**src/rtl/mips_multicycle_ctrl_if.sv**
```systemverilog
// Control/status bundle between the multicycle MIPS controller and its datapath.
// master = controller side, slave = datapath side.
interface mips_multicycle_ctrl_if;
  logic [5:0] opcode;
  logic [5:0] funct;
  logic       zero;
  logic       mem_ready;
  logic       pc_we;
  logic       ir_we;
  logic       iord;
  logic       mem_re;
  logic       mem_we;
  logic       reg_we;
  logic [1:0] reg_dst;
  logic [1:0] mem_to_reg;
  logic       alu_src_a;
  logic [1:0] alu_src_b;
  logic [2:0] alu_op;
  logic [1:0] pc_src;
  logic       instr_done;
  logic       illegal;
  logic [3:0] state;

  modport master (
    input  opcode, funct, zero, mem_ready,
    output pc_we, ir_we, iord, mem_re, mem_we, reg_we, reg_dst, mem_to_reg,
           alu_src_a, alu_src_b, alu_op, pc_src, instr_done, illegal, state
  );

  modport slave (
    output opcode, funct, zero, mem_ready,
    input  pc_we, ir_we, iord, mem_re, mem_we, reg_we, reg_dst, mem_to_reg,
           alu_src_a, alu_src_b, alu_op, pc_src, instr_done, illegal, state
  );
endinterface

```
**src/rtl/mips_multicycle_ctrl.sv**
```systemverilog
// Main control FSM of the multicycle MIPS core (shared instruction/data memory).
// Optional feature: define MIPS_CTRL_MEM_WAIT_EN to honour mem_ready wait states;
// otherwise mem_ready is ignored and every memory state lasts one cycle.
module mips_multicycle_ctrl (
  input  logic                          clk,
  input  logic                          rst_n,
  mips_multicycle_ctrl_if.master        bus
);

  typedef enum logic [3:0] {
    FETCH  = 4'd0,  DECODE = 4'd1,  MEMADR = 4'd2,  MEMRD  = 4'd3,
    MEMWB  = 4'd4,  MEMWR  = 4'd5,  EXEC   = 4'd6,  ALUWB  = 4'd7,
    BRANCH = 4'd8,  IMMEX  = 4'd9,  IMMWB  = 4'd10, JUMP   = 4'd11,
    JAL    = 4'd12, JR     = 4'd13, HALT   = 4'd14
  } state_t;

  // Registered control word; *_rdy / *_z / *_nz bits are qualified late by
  // mem_ready and zero, which must act in the same cycle.
  typedef struct packed {
    logic       pc_we;
    logic       pc_we_rdy;
    logic       pc_we_z;
    logic       pc_we_nz;
    logic       ir_we_rdy;
    logic       iord;
    logic       mem_re;
    logic       mem_we;
    logic       reg_we;
    logic [1:0] reg_dst;
    logic [1:0] mem_to_reg;
    logic       alu_src_a;
    logic [1:0] alu_src_b;
    logic [2:0] alu_op;
    logic [1:0] pc_src;
    logic       done;
    logic       done_rdy;
  } ctrl_t;

  localparam logic [5:0] OP_RTYPE = 6'b000000;
  localparam logic [5:0] OP_J     = 6'b000010;
  localparam logic [5:0] OP_JAL   = 6'b000011;
  localparam logic [5:0] OP_BEQ   = 6'b000100;
  localparam logic [5:0] OP_BNE   = 6'b000101;
  localparam logic [5:0] OP_ADDI  = 6'b001000;
  localparam logic [5:0] OP_ANDI  = 6'b001100;
  localparam logic [5:0] OP_LW    = 6'b100011;
  localparam logic [5:0] OP_SW    = 6'b101011;

  localparam logic [5:0] FN_JR    = 6'b001000;
  localparam logic [5:0] FN_ADD   = 6'b100000;
  localparam logic [5:0] FN_SUB   = 6'b100010;
  localparam logic [5:0] FN_AND   = 6'b100100;
  localparam logic [5:0] FN_OR    = 6'b100101;
  localparam logic [5:0] FN_SLT   = 6'b101010;

  localparam logic [2:0] ALU_ADD  = 3'b010;
  localparam logic [2:0] ALU_SUB  = 3'b110;
  localparam logic [2:0] ALU_AND  = 3'b000;
  localparam logic [2:0] ALU_OR   = 3'b001;
  localparam logic [2:0] ALU_SLT  = 3'b111;

  function automatic state_t next_of(input state_t s, input logic [5:0] op,
                                     input logic [5:0] fn, input logic rdy);
    state_t n;
    n = FETCH;
    case (s)
      FETCH:  n = rdy ? DECODE : FETCH;
      DECODE: begin
        case (op)
          OP_LW, OP_SW:     n = MEMADR;
          OP_RTYPE: begin
            case (fn)
              FN_JR:                                  n = JR;
              FN_ADD, FN_SUB, FN_AND, FN_OR, FN_SLT:  n = EXEC;
              default:                                n = HALT;
            endcase
          end
          OP_BEQ, OP_BNE:   n = BRANCH;
          OP_ADDI, OP_ANDI: n = IMMEX;
          OP_J:             n = JUMP;
          OP_JAL:           n = JAL;
          default:          n = HALT;
        endcase
      end
      MEMADR: n = (op == OP_LW) ? MEMRD : MEMWR;
      MEMRD:  n = rdy ? MEMWB : MEMRD;
      MEMWR:  n = rdy ? FETCH : MEMWR;
      EXEC:   n = ALUWB;
      IMMEX:  n = IMMWB;
      HALT:   n = HALT;
      default: n = FETCH;
    endcase
    return n;
  endfunction

  function automatic ctrl_t ctrl_of(input state_t s, input logic [5:0] op,
                                    input logic [5:0] fn);
    ctrl_t c;
    c = '0;
    case (s)
      FETCH: begin
        c.mem_re    = 1'b1;
        c.alu_src_b = 2'b01;
        c.alu_op    = ALU_ADD;
        c.ir_we_rdy = 1'b1;
        c.pc_we_rdy = 1'b1;
      end
      DECODE: begin
        c.alu_src_b = 2'b11;
        c.alu_op    = ALU_ADD;
      end
      MEMADR: begin
        c.alu_src_a = 1'b1;
        c.alu_src_b = 2'b10;
        c.alu_op    = ALU_ADD;
      end
      MEMRD: begin
        c.mem_re = 1'b1;
        c.iord   = 1'b1;
      end
      MEMWB: begin
        c.reg_we     = 1'b1;
        c.mem_to_reg = 2'b01;
        c.done       = 1'b1;
      end
      MEMWR: begin
        c.mem_we   = 1'b1;
        c.iord     = 1'b1;
        c.done_rdy = 1'b1;
      end
      EXEC: begin
        c.alu_src_a = 1'b1;
        case (fn)
          FN_SUB:  c.alu_op = ALU_SUB;
          FN_AND:  c.alu_op = ALU_AND;
          FN_OR:   c.alu_op = ALU_OR;
          FN_SLT:  c.alu_op = ALU_SLT;
          default: c.alu_op = ALU_ADD;
        endcase
      end
      ALUWB: begin
        c.reg_we  = 1'b1;
        c.reg_dst = 2'b01;
        c.done    = 1'b1;
      end
      BRANCH: begin
        c.alu_src_a = 1'b1;
        c.alu_op    = ALU_SUB;
        c.pc_src    = 2'b01;
        c.done      = 1'b1;
        c.pc_we_z   = (op == OP_BEQ);
        c.pc_we_nz  = (op != OP_BEQ);
      end
      IMMEX: begin
        c.alu_src_a = 1'b1;
        c.alu_src_b = 2'b10;
        c.alu_op    = (op == OP_ANDI) ? ALU_AND : ALU_ADD;
      end
      IMMWB: begin
        c.reg_we = 1'b1;
        c.done   = 1'b1;
      end
      JUMP: begin
        c.pc_src = 2'b10;
        c.pc_we  = 1'b1;
        c.done   = 1'b1;
      end
      JAL: begin
        c.reg_we     = 1'b1;
        c.reg_dst    = 2'b10;
        c.mem_to_reg = 2'b10;
        c.pc_src     = 2'b10;
        c.pc_we      = 1'b1;
        c.done       = 1'b1;
      end
      JR: begin
        c.pc_src = 2'b11;
        c.pc_we  = 1'b1;
        c.done   = 1'b1;
      end
      default: c = '0;
    endcase
    return c;
  endfunction

  state_t state;
  state_t nxt;
  ctrl_t  ctrl;
  logic   illegal_q;
  logic   rdy;

`ifdef MIPS_CTRL_MEM_WAIT_EN
  assign rdy = bus.mem_ready;
`else
  assign rdy = 1'b1;
`endif

  // Next-state decode from the current state, latched instruction and memory status
  always_comb begin
    nxt = next_of(state, bus.opcode, bus.funct, rdy);
  end

  // State register plus control word for the state being entered; illegal is sticky
  always_ff @(posedge clk or negedge rst_n) begin
    if (!rst_n) begin
      state     <= FETCH;
      ctrl      <= ctrl_of(FETCH, '0, '0);
      illegal_q <= 1'b0;
    end else begin
      state     <= nxt;
      ctrl      <= ctrl_of(nxt, bus.opcode, bus.funct);
      illegal_q <= illegal_q | (nxt == HALT);
    end
  end

  // Control word is preloaded with FETCH so the first fetch can complete on the
  // first edge after reset; rst_n masks it so all outputs read 0 while held in reset.
  always_comb begin
    bus.pc_we      = rst_n & (ctrl.pc_we | (ctrl.pc_we_rdy & rdy) |
                              (ctrl.pc_we_z & bus.zero) | (ctrl.pc_we_nz & ~bus.zero));
    bus.ir_we      = rst_n & ctrl.ir_we_rdy & rdy;
    bus.iord       = rst_n & ctrl.iord;
    bus.mem_re     = rst_n & ctrl.mem_re;
    bus.mem_we     = rst_n & ctrl.mem_we;
    bus.reg_we     = rst_n & ctrl.reg_we;
    bus.reg_dst    = rst_n ? ctrl.reg_dst    : '0;
    bus.mem_to_reg = rst_n ? ctrl.mem_to_reg : '0;
    bus.alu_src_a  = rst_n & ctrl.alu_src_a;
    bus.alu_src_b  = rst_n ? ctrl.alu_src_b  : '0;
    bus.alu_op     = rst_n ? ctrl.alu_op     : '0;
    bus.pc_src     = rst_n ? ctrl.pc_src     : '0;
    bus.instr_done = rst_n & (ctrl.done | (ctrl.done_rdy & rdy));
    bus.illegal    = illegal_q;
    bus.state      = state;
  end

endmodule

```
**src/flat_wrapper.sv**
```systemverilog
// flat-port wrapper written by rule: the top's interface ports become plain ports
module mips_multicycle_ctrl_flat 
  (clk, rst_n, bus_opcode, bus_funct, bus_zero, bus_mem_ready, bus_pc_we, bus_ir_we, bus_iord, bus_mem_re, bus_mem_we, bus_reg_we, bus_reg_dst, bus_mem_to_reg, bus_alu_src_a, bus_alu_src_b, bus_alu_op, bus_pc_src, bus_instr_done, bus_illegal, bus_state);
  mips_multicycle_ctrl_if bus_i ();
  input  logic clk;
  input  logic rst_n;
  input wire logic [$bits(bus_i.opcode)-1:0] bus_opcode;
  input wire logic [$bits(bus_i.funct)-1:0] bus_funct;
  input wire logic [$bits(bus_i.zero)-1:0] bus_zero;
  input wire logic [$bits(bus_i.mem_ready)-1:0] bus_mem_ready;
  output wire logic [$bits(bus_i.pc_we)-1:0] bus_pc_we;
  output wire logic [$bits(bus_i.ir_we)-1:0] bus_ir_we;
  output wire logic [$bits(bus_i.iord)-1:0] bus_iord;
  output wire logic [$bits(bus_i.mem_re)-1:0] bus_mem_re;
  output wire logic [$bits(bus_i.mem_we)-1:0] bus_mem_we;
  output wire logic [$bits(bus_i.reg_we)-1:0] bus_reg_we;
  output wire logic [$bits(bus_i.reg_dst)-1:0] bus_reg_dst;
  output wire logic [$bits(bus_i.mem_to_reg)-1:0] bus_mem_to_reg;
  output wire logic [$bits(bus_i.alu_src_a)-1:0] bus_alu_src_a;
  output wire logic [$bits(bus_i.alu_src_b)-1:0] bus_alu_src_b;
  output wire logic [$bits(bus_i.alu_op)-1:0] bus_alu_op;
  output wire logic [$bits(bus_i.pc_src)-1:0] bus_pc_src;
  output wire logic [$bits(bus_i.instr_done)-1:0] bus_instr_done;
  output wire logic [$bits(bus_i.illegal)-1:0] bus_illegal;
  output wire logic [$bits(bus_i.state)-1:0] bus_state;
  assign bus_i.opcode = bus_opcode;
  assign bus_i.funct = bus_funct;
  assign bus_i.zero = bus_zero;
  assign bus_i.mem_ready = bus_mem_ready;
  assign bus_pc_we = bus_i.pc_we;
  assign bus_ir_we = bus_i.ir_we;
  assign bus_iord = bus_i.iord;
  assign bus_mem_re = bus_i.mem_re;
  assign bus_mem_we = bus_i.mem_we;
  assign bus_reg_we = bus_i.reg_we;
  assign bus_reg_dst = bus_i.reg_dst;
  assign bus_mem_to_reg = bus_i.mem_to_reg;
  assign bus_alu_src_a = bus_i.alu_src_a;
  assign bus_alu_src_b = bus_i.alu_src_b;
  assign bus_alu_op = bus_i.alu_op;
  assign bus_pc_src = bus_i.pc_src;
  assign bus_instr_done = bus_i.instr_done;
  assign bus_illegal = bus_i.illegal;
  assign bus_state = bus_i.state;
  mips_multicycle_ctrl u_core (.clk(clk), .rst_n(rst_n), .bus(bus_i));
endmodule
```
**config.mk**
```make
export PLATFORM = ihp-sg13g2
export DESIGN_NAME = mips_multicycle_ctrl_flat
export DESIGN_NICKNAME = d
export VERILOG_FILES = /design/src/rtl/mips_multicycle_ctrl_if.sv /design/src/rtl/mips_multicycle_ctrl.sv /design/src/flat_wrapper.sv
export SDC_FILE = /design/constraint.sdc
export NUM_CORES = 1
export LEC_CHECK = 0
export ABC_AREA = 1
export BUFFER_PORTS_ARGS = -buffer_cell sg13g2_buf_4
export CORE_UTILIZATION = 48
export CTS_CLUSTER_SIZE = 5
export DETAILED_ROUTE_END_ITERATION = 10
export GPL_TIMING_DRIVEN = 0
export PLACE_DENSITY = 0.86
export SYNTH_ARGS = -nofsm -noshare
export SYNTH_HDL_FRONTEND = slang
export SYNTH_SLANG_ARGS = --single-unit
```
**constraint.sdc**
```tcl
create_clock -name clk -period 1.1 [get_ports clk]
set_input_delay 0 -clock clk [delete_from_list [all_inputs] [get_ports clk]]
set_output_delay 0 -clock clk [all_outputs]
set_load 0.01 [all_outputs]
```
Word-level counts from Yosys, hierarchy flattened
Index checks and enable logic that the tools add are counted.

Bits in registers: 26. Bits in latches: 0. RAM bits: 0. Memory bits (read-only): 0. Output and inout bits: 24. Logic and storage cells: 109. Memories kept: 0.

$add $sub $neg: 0. Multiply operators: 0. Div/mod/pow operators: 0. $lt $le $gt $ge: 0. Eq/ne operators: 35. Shifts and indexed selects: 0. Multiplexer cells: 25. Bitwise gates (word level): 16. Reductions and logical operators: 16.

Operators by type and width (count): 6-bit == test, second input constant (7); 4-bit == test, second input constant (9); 4-bit case mux with 7 select lines (1); 3-bit case mux with 4 select lines (2); 4-bit case mux with 6 select lines (1); 4-bit by 3-bit == test with 1-bit output, second input constant (5); 6-bit by 4-bit == test with 1-bit output, second input constant (3); 4-bit by 2-bit == test with 1-bit output, second input constant (4); 2-bit OR reduction (7); 6-bit by 2-bit == test with 1-bit output, second input constant (2); 6-bit by 3-bit == test with 1-bit output, second input constant (2); 2-bit 2-to-1 mux (6); 2-bit case mux with 3 select lines (2); 1-bit AND (10); 4-bit by 1-bit == test with 1-bit output, second input constant (2); 4-bit zero test (2); 1-bit 2-to-1 mux (8); 2-bit case mux with 2 select lines (2); 4-bit case mux with 2 select lines (1); 4-bit OR reduction (2); 7-bit OR reduction (1); 6-bit zero test (1); 3-bit 2-to-1 mux (2); 6-bit by 3-bit inequality test with 1-bit output, second input constant (1); other kinds (4) (9).

Longest topological paths before layout
Gate-level depths: netlist of the first run.

Depth in word-level cells: 8. Gate-level depth with buffers: 13.

Least setup slack after synthesis of the first run
Ideal clock, no wire load.

Path kind: flip-flop to flip-flop. Start point: register u_core.state[3] (netlist: u_core.bus.state[3]). End point: register u_core.ctrl[5] (netlist bit). Library setup time: 119 ps. Arrival: 1035 ps. Data required time: 981 ps. Slack: -54 ps. Stages on the path, launching flop included: 13. Path buffers: 0. Period minus slack after synthesis: 1154 ps. Cell sequence: dfrbpq_1 > nor2_2 > inv_2 > nor2_1 > inv_1 > nor2_2 > nor2b_2 > nor3_2 > nand2_2 > nor2_2 > nand3_1 > nor2_1 > nor2_1.

Longest elaborated chain between the ends: 5. Elaborated cells on any way between the ends: 16.

Ends and longest elaborated chain: start: declaration (RTL line mips_multicycle_ctrl.sv:186) `state_t state;`; start signal: assignment (RTL line mips_multicycle_ctrl.sv:210) `state <= nxt;`; 4-bit by 1-bit == test with 1-bit output, or another cell as far along (RTL line mips_multicycle_ctrl.sv:66) `case (s)`; 4-bit case mux with 7 select lines * (RTL line mips_multicycle_ctrl.sv:66); via u_core.nxt[2] (RTL line mips_multicycle_ctrl.sv:187) `state_t nxt;`; 4-bit by 1-bit == test with 1-bit output, or another cell as far along (RTL line mips_multicycle_ctrl.sv:100) `case (s)`; 3-bit OR reduction (no line); 3-bit case mux with 4 select lines * (RTL line mips_multicycle_ctrl.sv:100); end signal: assignment (RTL line mips_multicycle_ctrl.sv:207) `ctrl <= ctrl_of(FETCH, '0, '0);`; end signal: assignment (RTL line mips_multicycle_ctrl.sv:211) `ctrl <= ctrl_of(nxt, bus.opcode, bus.funct);`; end: declaration (RTL line mips_multicycle_ctrl.sv:188) `ctrl_t ctrl;`.

The timed path passes the listed nets; every way through them passes the cells marked *.

Final worst setup path of the first run
Start point: register u_core.state[2] (netlist: u_core.bus.state[2]). End point: register u_core.ctrl[1] (netlist bit).

Longest elaborated chain between the ends: 5. Elaborated cells on any way between the ends: 17.

Ends and longest elaborated chain (RTL line): 4-bit by 1-bit == test with 1-bit output, or another cell as far along (mips_multicycle_ctrl.sv:66); 4-bit case mux with 7 select lines * (mips_multicycle_ctrl.sv:66); 4-bit == test / 4-bit by 3-bit == test with 1-bit output (equally long branches) (mips_multicycle_ctrl.sv:100); 7-bit OR reduction (no line) *; 1-bit 2-to-1 mux * (mips_multicycle_ctrl.sv:100).

Mark *: on every way between the ends. The rest lies on a longest branch, timed or not.

==> flow_summary.json, run 1 <==
{
  "outcome": "finished, violations left",
  "violations": "negative setup slack",
  "whs_ns": 0.0110,
  "cts-buffers-inserted": 5,
  "root_buffer": "buf_4",
  "route.metal3.wl_um": 2050,
  "drc_errors": 0,
  "grt_usage": 0.0688,
  "area_growth_pct": 39.3,
  "crit_path_cell_trace": "nor2_2, inv_2, nor2_2, inv_2, nor2_2, nor2b_2, nor3_2, buf_1, nand3_1, nor2_2, buf_1, nor2b_1, nand3_1",
  "start_util": 0.517,
  "nWellTaps": 0,
  "r2r_cells": 13,
  "avgSynthCellArea_um2": 13.3,
  "die_area_um2": 11600,
  "whs_path_depth": 3,
  "synth_cell_types": 23,
  "tightest_slew_ns": 0.261,
  "power_frac_comb": 0.412,
  "cp_top_family": "simple AND/OR/NAND/NOR gates",
  "final_util": 0.721,
  "io_buffer_count": 38,
  "rows": 18,
  "place_congestion": 0.510,
  "wl_metal2_um": 3110,
  "cp_common_cell": "nor2_2",
  "yosysTopAreaCell": "dfrbpq_1",
  "wl_per_cell_um": 20.5,
  "grt_setup_unrepaired": "true",
  "reg2reg_from": "u_core.bus.state[2]",
  "antenna_cells": 0,
  "crit_slowest_cell": "dfrbpq_2",
  "swShare": 0.290,
  "fillers": 223,
  "multi_input_area_um2": 1170,
  "fin_area_um2": 3530,
  "startpoint_type": "flip-flop",
  "clk_pin_slew_ns": 0.04,
  "internal_power_mw": 2.48,
  "hp-class": "in -> reg",
  "grt_pass1_vias": 1469,
  "place_ws_ns": -0.207,
  "cts_tree": "done",
  "instances_no_fill": 271,
  "vias_per_cell": 5.49,
  "synth_area_um2": 2530,
  "p_sw_mw": 1.01,
  "hold_viol": 0,
  "worst_ep_arrival_time_ns": 1.38,
  "setup_slack_ns": -0.211,
  "htreeDepth": 2,
  "synth_ff_type": "dfrbpq_1",
  "die_height_um": 108,
  "clock_skew_ns": 0.00285,
  "cp-startpoint": "u_core.bus.state[2]",
  "dp.cells": 235,
  "p_clk_frac": 0.104,
  "drv_fanout": 0,
  "reg2reg_to": "u_core.ctrl[1]",
  "cts.sinks": 24,
  "period_share": 1.19,
  "p_per_area_nw_per_um2": 989,
  "cp_data_required_time_ns": 1.17,
  "first_pass_iters": 4,
  "clockBufferDepth": 2,
  "wirelength_um": 5550,
  "hold_buffers": 0,
  "synthTopCellsByCount": "inv_1 (33), nand2_1 (33), nor2_1 (28)",
  "peakVddDrop_uv": 5420,
  "hold_path_end": "u_core.ctrl[4]",
  "yosysSeqAreaShare": 0.464,
  "p_leak_nw": 114,
  "path_max_fanout": 3,
  "seqPwrFrac": 0.484,
  "yosysWarnings": 1,
  "slowest_delay_ns": 0.20,
  "worstSetupEndpointType": "flip-flop",
  "coreArea_um2": 4900,
  "synth.top_cells.by_area": "dfrbpq_1 (46%), nand2_1 (9.4%), nor2_1 (8.0%), inv_1 (7.1%), nand3_1 (5.4%)",
  "wl_metal4_um": 390,
  "setup_violations": 13,
  "critPathBufInv": 4,
  "cap_violations": 0,
  "antenna_found_initial": 0,
  "grt_overflow_total": 0,
  "drt_iter0_drc": 99,
  "drtAntennaViolNets": 0,
  "slew_violations": 0,
  "synth_nets": 207,
  "hpwl_um": 3800,
  "grt_max_degree": 9,
  "syn_inst": 191,
  "vias": 1487,
  "grt_first_pass_wirelength_um": 8730,
  "clock_latency_ns": 0.19,
  "die_x_um": 108,
  "min_period_ns": 1.31,
  "nets": 287,
  "synth_top_area_share": 0.464,
  "path_class": "reg -> reg",
  "postPlaceCellArea_um2": 3140,
  "drive_gt1_frac": 0.347,
  "synth-seq-cells": 24,
  "io_pins": 40,
  "hp-start": "bus_funct[0]",
  "area.sequential_um2": 1180,
  "total_power_mw": 3.49,
  "slew_headroom": 0.896,
  "fmaxAchievable_ghz": 0.763,
  "rrSetupSlack_ns": -0.21,
  "tns_ns": -1.61
}
layout make-up:
class | count | share of cell area
clock buffers | 7 | 0.0247
repair buffers | 73 | 0.240
inverters | 37 | 0.0637
plain buffers | 2 | 0.00411
flip-flops and latches | 24 | 0.335
multi-input cells | 128 | 0.332
worst max-delay path by stage:
stage	end	slack [ns]	depth (start not counted)
global route	u_core.ctrl[1]	-0.28	13
global placement	u_core.ctrl[2]	-0.19	10
finish	u_core.ctrl[1]	-0.21	13
CTS	u_core.ctrl[2]	-0.06	11
detailed placement	u_core.ctrl[2]	-0.21	10
floorplan	u_core.ctrl[5]	-0.01	12
worst reg2reg max path, stage delays in order, from the launching register on:
cell and delay [ns]:
dfrbpq_2 0.20, nor2_2 0.05, inv_2 0.05, nor2_2 0.04, inv_2 0.04, nor2_2 0.04, nor2b_2 0.09, nor3_2 0.16
buf_1 0.12, nand3_1 0.10, nor2_2 0.13, buf_1 0.11, nor2b_1 0.04, nand3_1 0.04
cell families after synthesis:
logic type | after synthesis | synth area share
simple gates | 113 | 0.387
flops | 24 | 0.464
compound gates | 15 | 0.0608
buf+inv | 39 | 0.0880
registers in the layout, indices dropped and copies added, names as in the netlist:
signal,cells
u_core.ctrl,19
u_core.bus.state,4
u_core.bus.illegal,1
routing by layer:
layer | vias up | global-route usage | part of all wire
Metal3 | 68 | 0.0908 | 0.37
Metal5 | - | 0 | 0
Metal2 | 654 | 0.192 | 0.56
Metal4 | 0 | 0.00551 | 0.070
Metal1 | 765 | - | -
cells in the final DEF (no fill, tap or decap):
master and instances:
a21o_1 3, buf_1 32, dfrbpq_1 20, nor3_1 5
nand4_1 1, buf_2 5, inv_2 10, nor2_1 23
nor3_2 5, nor2b_1 6, nor2b_2 1, and2_1 1
nor2_2 12, nand3_1 15, nand2b_1 3, inv_1 26
nand2_1 31, a21oi_2 2, buf_8 2, nand2_2 8
o21ai_1 5, nand2b_2 1, buf_4 43, dfrbpq_2 4
a22oi_1 1, nand3b_1 1, a21oi_1 4, inv_4 1
power by group through the flow:
stage               clock network, mW  logic [mW]  registers [mW]
finish                          0.363        1.44            1.69
global route                    0.403        1.57            1.71
CTS                             0.368        1.33            1.69
detailed placement                  0        1.09            1.71
global placement                    0        1.07            1.70
floorplan                           0       0.654            1.70
timing repair:
action | 4_1_cts | 5_1_grt
endpoints found under the setup margin | 22 | 14
setup buffers | 25 | 5
hold endpoints to repair | 0 | 0
resized for setup | 17 | 9
pin swaps | 22 | 11
Note: power is estimated with default switching activity, not from simulation.
==> run 2: changes to the inputs <==
SKIP_LAST_GASP = 1   (was unset)
==> run 2 against run 1 <==
- the run still ends with negative setup slack unresolved
- clock power is essentially flat
- flip-flop and latch count is the same
- via count shrank 0.47%
- worst hold slack is essentially flat
- critical endpoint unchanged
- power is essentially flat
- clock skew is essentially flat
- cell count is the same
- register-to-register slack is essentially flat
==> flow_summary.json, run 2 (synthesis gave the netlist of run 1 again) <==
{
  "outcome": "finished, violations left",
  "violations": "negative setup slack",
  "place_ws_ns": -0.207,
  "layout_commonest_cell": "buf_4",
  "p_per_area_nw_per_um2": 989,
  "hold_path_end": "u_core.ctrl[4]",
  "crit_slowest_cell": "dfrbpq_2",
  "first_pass_iters": 4,
  "clockBufferDepth": 2,
  "vias": 1480,
  "nets": 287,
  "slowest_delay_ns": 0.20,
  "die_area_um2": 11600,
  "rrSetupSlack_ns": -0.21,
  "worstSetupEndpointType": "flip-flop",
  "worst_ep_arrival_time_ns": 1.38,
  "cts-buffers-inserted": 5,
  "grt_max_degree": 9,
  "peakVddDrop_uv": 5430,
  "drive_gt1_frac": 0.347,
  "regMostFlops": "u_core.ctrl",
  "critPathBufInv": 4,
  "htreeDepth": 2,
  "hold_viol": 0,
  "slew_headroom": 0.896,
  "startpoint_type": "flip-flop",
  "cp_data_required_time_ns": 1.17,
  "cp_common_cell": "nor2_2",
  "period_share": 1.19,
  "cts.sinks": 24,
  "tns_ns": -1.57,
  "area_growth_pct": 39.3,
  "hp-class": "in -> reg",
  "fillers": 223,
  "clk_pin_slew_ns": 0.04,
  "io_pins": 40,
  "hp-start": "bus_funct[0]",
  "p_leak_nw": 114,
  "root_buffer": "buf_4",
  "die_height_um": 108,
  "r2r_cells": 13,
  "path_max_fanout": 3,
  "vias_per_cell": 5.46,
  "clock_skew_ns": 0.00275,
  "clock_latency_ns": 0.19,
  "cp_top_family": "simple AND/OR/NAND/NOR gates",
  "nWellTaps": 0,
  "rows": 18,
  "die_x_um": 108,
  "hpwl_um": 3800,
  "wirelength_um": 5540,
  "drtAntennaViolNets": 0,
  "area.sequential_um2": 1180,
  "fin_area_um2": 3530,
  "crit_path_cell_trace": "nor2_2, inv_2, nor2_2, inv_2, nor2_2, nor2b_2, nor3_2, buf_1, nand3_1, nor2_2, buf_1, nor2b_1, nand3_1",
  "min_period_ns": 1.31,
  "setup_slack_ns": -0.210,
  "reg2reg_to": "u_core.ctrl[1]",
  "wl_per_cell_um": 20.5,
  "path_class": "reg -> reg",
  "slew_violations": 0,
  "mostFrequentLayoutCells": "buf_4 (43), buf_1 (32), nand2_1 (31)",
  "setup_violations": 13,
  "drt_iter0_drc": 80,
  "start_util": 0.517,
  "coreArea_um2": 4900,
  "tightest_slew_ns": 0.260,
  "cts_tree": "done",
  "cap_violations": 0,
  "io_buffer_count": 38,
  "antenna_cells": 0,
  "grt_setup_unrepaired": "true",
  "grt_overflow_total": 0,
  "grt_first_pass_wirelength_um": 8730,
  "reg2reg_from": "u_core.bus.state[2]",
  "drv_fanout": 0,
  "whs_path_depth": 3,
  "place_congestion": 0.510,
  "multi_input_area_um2": 1170,
  "largest_reg_flops": 19,
  "postPlaceCellArea_um2": 3140,
  "grt_usage": 0.0688,
  "drc_errors": 0,
  "antenna_found_initial": 0,
  "grt_pass1_vias": 1469,
  "fmaxAchievable_ghz": 0.764
}
-- run 2: cell counts in the layout (fill, tap and decap cells not counted) --
No cell type changed its count.
-- run 2: routing by layer --
layer	routed length, um	global-route usage	up-vias
Metal1	-	-	766
Metal3	2040	0.0908	74
Metal4	405	0.00551	0
Metal2	3100	0.192	640
Metal5	0	0	-
-- run 2: how the worst max path moves through the flow --
stage                   startpoint              to  cells after the start
2_1_floorplan  u_core.bus.state[3]  u_core.ctrl[5]                     12
5_1_grt        u_core.bus.state[2]  u_core.ctrl[1]                     13
3_5_place_dp   u_core.bus.state[0]  u_core.ctrl[2]                     10
4_1_cts        u_core.bus.state[3]  u_core.ctrl[2]                     11
6_report       u_core.bus.state[2]  u_core.ctrl[1]                     13
3_3_place_gp   u_core.bus.state[0]  u_core.ctrl[2]                     10
-- run 2: tightest hold or removal path, stage by stage --
cell	delay, ns
buf_4	0.06
a22oi_1	0.07
nor2_1	0.04
-- run 2: area by class of cell --
class	count	share of cell area
Timing Repair Buffer	73	0.240
Clock buffer	7	0.0247
Sequential cell	24	0.335
Inverter	37	0.0637
Multi-Input combinational cell	128	0.332
Buffer	2	0.00411
-- run 2: power breakdown --
part | total (mW) | internal, mW | switching, mW
clock network | 0.363 | 0.188 | 0.175
registers | 1.69 | 1.61 | 0.0811
logic | 1.44 | 0.681 | 0.756
total | 3.49 | 2.48 | 1.01
-- run 2: metrics by stage --
step	util	hold slack [ns]	total power, mW	cells
2_1_floorplan	-	0.0634	2.36	191
3_3_place_gp	0.632	0.209	2.77	229
3_5_place_dp	0.641	0.208	2.80	235
4_1_cts	0.709	0.00660	3.39	267
5_1_grt	0.721	0.0162	3.68	271
6_report	0.721	0.0110	3.49	271
-- run 2: repair_timing --
item | CTS | global route
endpoints found under the setup margin | 22 | 14
pin swaps | 22 | 11
hold buffers | 0 | 0
setup buffers | 25 | 5
resized for setup | 17 | 9
==> run 3: changes to the inputs <==
CORE_UTILIZATION = 49   (was 48)
CTS_BUF_LIST = sg13g2_buf_8   (was unset)
PLACE_DENSITY = 0.88   (was 0.86)
==> run 3 against run 2 <==
- the run still ends with negative setup slack unresolved
- sequential share of layout area fell by 0.24 points
- global-route usage up 0.22 points
- utilization up 1.0 points
- via count is 3.0% lower
- cell count fell by 0.37%
- combinational power shrank 3%
- first-iteration DRC count is 110% higher
- clock power increased by 53%
- fmax rose by 1.2%
- worst hold slack improved by 0.048 ns
- critical endpoint is now u_core.ctrl[8]
- largest power group unchanged
- highest routed layer unchanged
==> flow_summary.json, run 3 (synthesis gave the netlist of run 1 again) <==
{
  "grt_setup_unrepaired": "true",
  "cp-endpoint": "u_core.ctrl[8]",
  "coreArea_um2": 4870,
  "worstSetupEndpointType": "flip-flop",
  "start_util": 0.521,
  "hold_buffers": 0,
  "antenna_cells": 0,
  "peakVddDrop_uv": 12800,
  "cap_violations": 0,
  "worst_ep_arrival_time_ns": 1.32,
  "drt_iter0_drc": 172,
  "p_per_area_nw_per_um2": 1030,
  "vias_per_cell": 5.32,
  "path_max_fanout": 5,
  "tightest_slew_ns": 0.269,
  "path_class": "reg -> reg",
  "regMostFlops": "u_core.ctrl",
  "reg2reg_to": "u_core.ctrl[8]",
  "p_clk_frac": 0.152,
  "clock_skew_ns": 0.00335,
  "place_ws_ns": -0.239,
  "cp-startpoint": "u_core.bus.state[1]",
  "vias": 1436,
  "power_frac_comb": 0.380,
  "drive_gt1_frac": 0.348,
  "setup_slack_ns": -0.194,
  "htreeDepth": 2,
  "cts.sinks": 24,
  "grt_pass1_vias": 1378,
  "io_buffer_count": 38,
  "wirelength_um": 5700,
  "p_sw_mw": 1.06,
  "grt_first_pass_wirelength_um": 8650,
  "cts_tree": "done",
  "grt_usage": 0.0710,
  "clock_latency_ns": 0.14,
  "setup_violations": 13,
  "root_buffer": "buf_8",
  "grt_max_degree": 9,
  "nWellTaps": 0,
  "drc_errors": 0,
  "die_height_um": 107,
  "area_growth_pct": 40.3,
  "rrSetupSlack_ns": -0.19,
  "total_power_mw": 3.66,
  "cts-buffers-inserted": 5,
  "layout_commonest_cell": "buf_4",
  "hold_viol": 0,
  "reg2reg_from": "u_core.bus.state[1]",
  "outcome": "finished, violations left",
  "fin_area_um2": 3560,
  "startpoint_type": "flip-flop",
  "drv_fanout": 0,
  "die_area_um2": 11400,
  "drtAntennaViolNets": 0,
  "postPlaceCellArea_um2": 3140,
  "clockBufferDepth": 2,
  "violations": "negative setup slack",
  "seqPwrFrac": 0.468,
  "fmaxAchievable_ghz": 0.773,
  "r2r_cells": 12,
  "nets": 285,
  "internal_power_mw": 2.60,
  "die_x_um": 107,
  "grt_overflow_total": 0,
  "rows": 18,
  "p_leak_nw": 113,
  "largest_reg_flops": 19,
  "period_share": 1.18,
  "slew_violations": 0,
  "wl_per_cell_um": 21.1,
  "min_period_ns": 1.29,
  "cp_data_required_time_ns": 1.12,
  "first_pass_iters": 4,
  "clk_pin_slew_ns": 0.03,
  "swShare": 0.290,
  "antenna_found_initial": 0,
  "hp-class": "in -> async",
  "hpwl_um": 4020,
  "io_pins": 40,
  "mostFrequentLayoutCells": "buf_4 (38), inv_1 (31), nand2_1 (31)",
  "slew_headroom": 0.893,
  "place_congestion": 0.521
}
run 3: changes by cell type in the layout (fill, tap and decap cells not counted), moves of 3 or more:
cell,change
inv_1,+5
buf_1,-4
inv_2,-3
buf_8,+4
buf_4,-5
run 3: worst min-delay path by stage:
stage / endpoint / slack (ns) / cells after the start
6_report: u_core.ctrl[8] / 0.06 / 1
5_1_grt: u_core.ctrl[2] / 0.06 / 1
4_1_cts: u_core.ctrl[4] / 0.06 / 3
3_5_place_dp: u_core.ctrl[4] / 0.21 / 3
3_3_place_gp: u_core.ctrl[4] / 0.21 / 3
2_1_floorplan: bus_alu_op[0] / 0.06 / 2
run 3: final cells by class:
class | instances | area [um2]
Multi-Input combinational cell | 128 | 1180
Sequential cell | 24 | 1180
Clock buffer | 5 | 118
Buffer | 2 | 14.5
Clock inverter | 3 | 16.3
Fill cell | 208 | 1310
Inverter | 37 | 225
Timing Repair Buffer | 71 | 818
run 3: timing repair:
action | in CTS | in global routing
pin swaps | 14 | 10
hold endpoints to repair | 0 | 0
setup buffers | 21 | 8
resized for setup | 21 | 5
setup endpoints to repair | 22 | 16
run 3: critical path: stages (launching register included):
cell	delay (ns)
dfrbpq_2	0.21
inv_2	0.06
nand3_1	0.12
nor2_2	0.10
nor2_2	0.05
inv_2	0.05
nand2_2	0.06
nand2_2	0.06
inv_2	0.05
nor2_2	0.08
nand3_1	0.17
buf_1	0.11
nand3b_1	0.05
run 3: through the flow:
stage	cells	hold WS, ns	TNS (ns)	utilization
finish	270	0.0590	-1.50	0.731
global route	270	0.0553	-2.59	0.731
CTS	263	0.0550	-0.232	0.716
detailed placement	235	0.212	-2.94	0.645
global placement	229	0.209	-1.28	0.636
floorplan	191	0.0634	-0.00955	-
run 3: per-layer routing:
metal / share of wire / track usage / routed length [um] / up-vias
Metal1: - / - / - / 765
Metal2: 0.55 / 0.201 / 3140 / 610
Metal3: 0.36 / 0.0909 / 2050 / 61
Metal4: 0.089 / 0.00685 / 507 / 0
Metal5: 0 / 0 / 0 / -
run 3: power groups by stage:
stage                     Combinational (mW)  Sequential [mW]  Clock [mW]
after floorplan                        0.654             1.70           0
after global placement                  1.06             1.71           0
after detailed placement                1.11             1.71           0
after CTS                               1.30             1.71       0.564
after global routing                    1.53             1.73       0.594
final                                   1.39             1.71       0.556
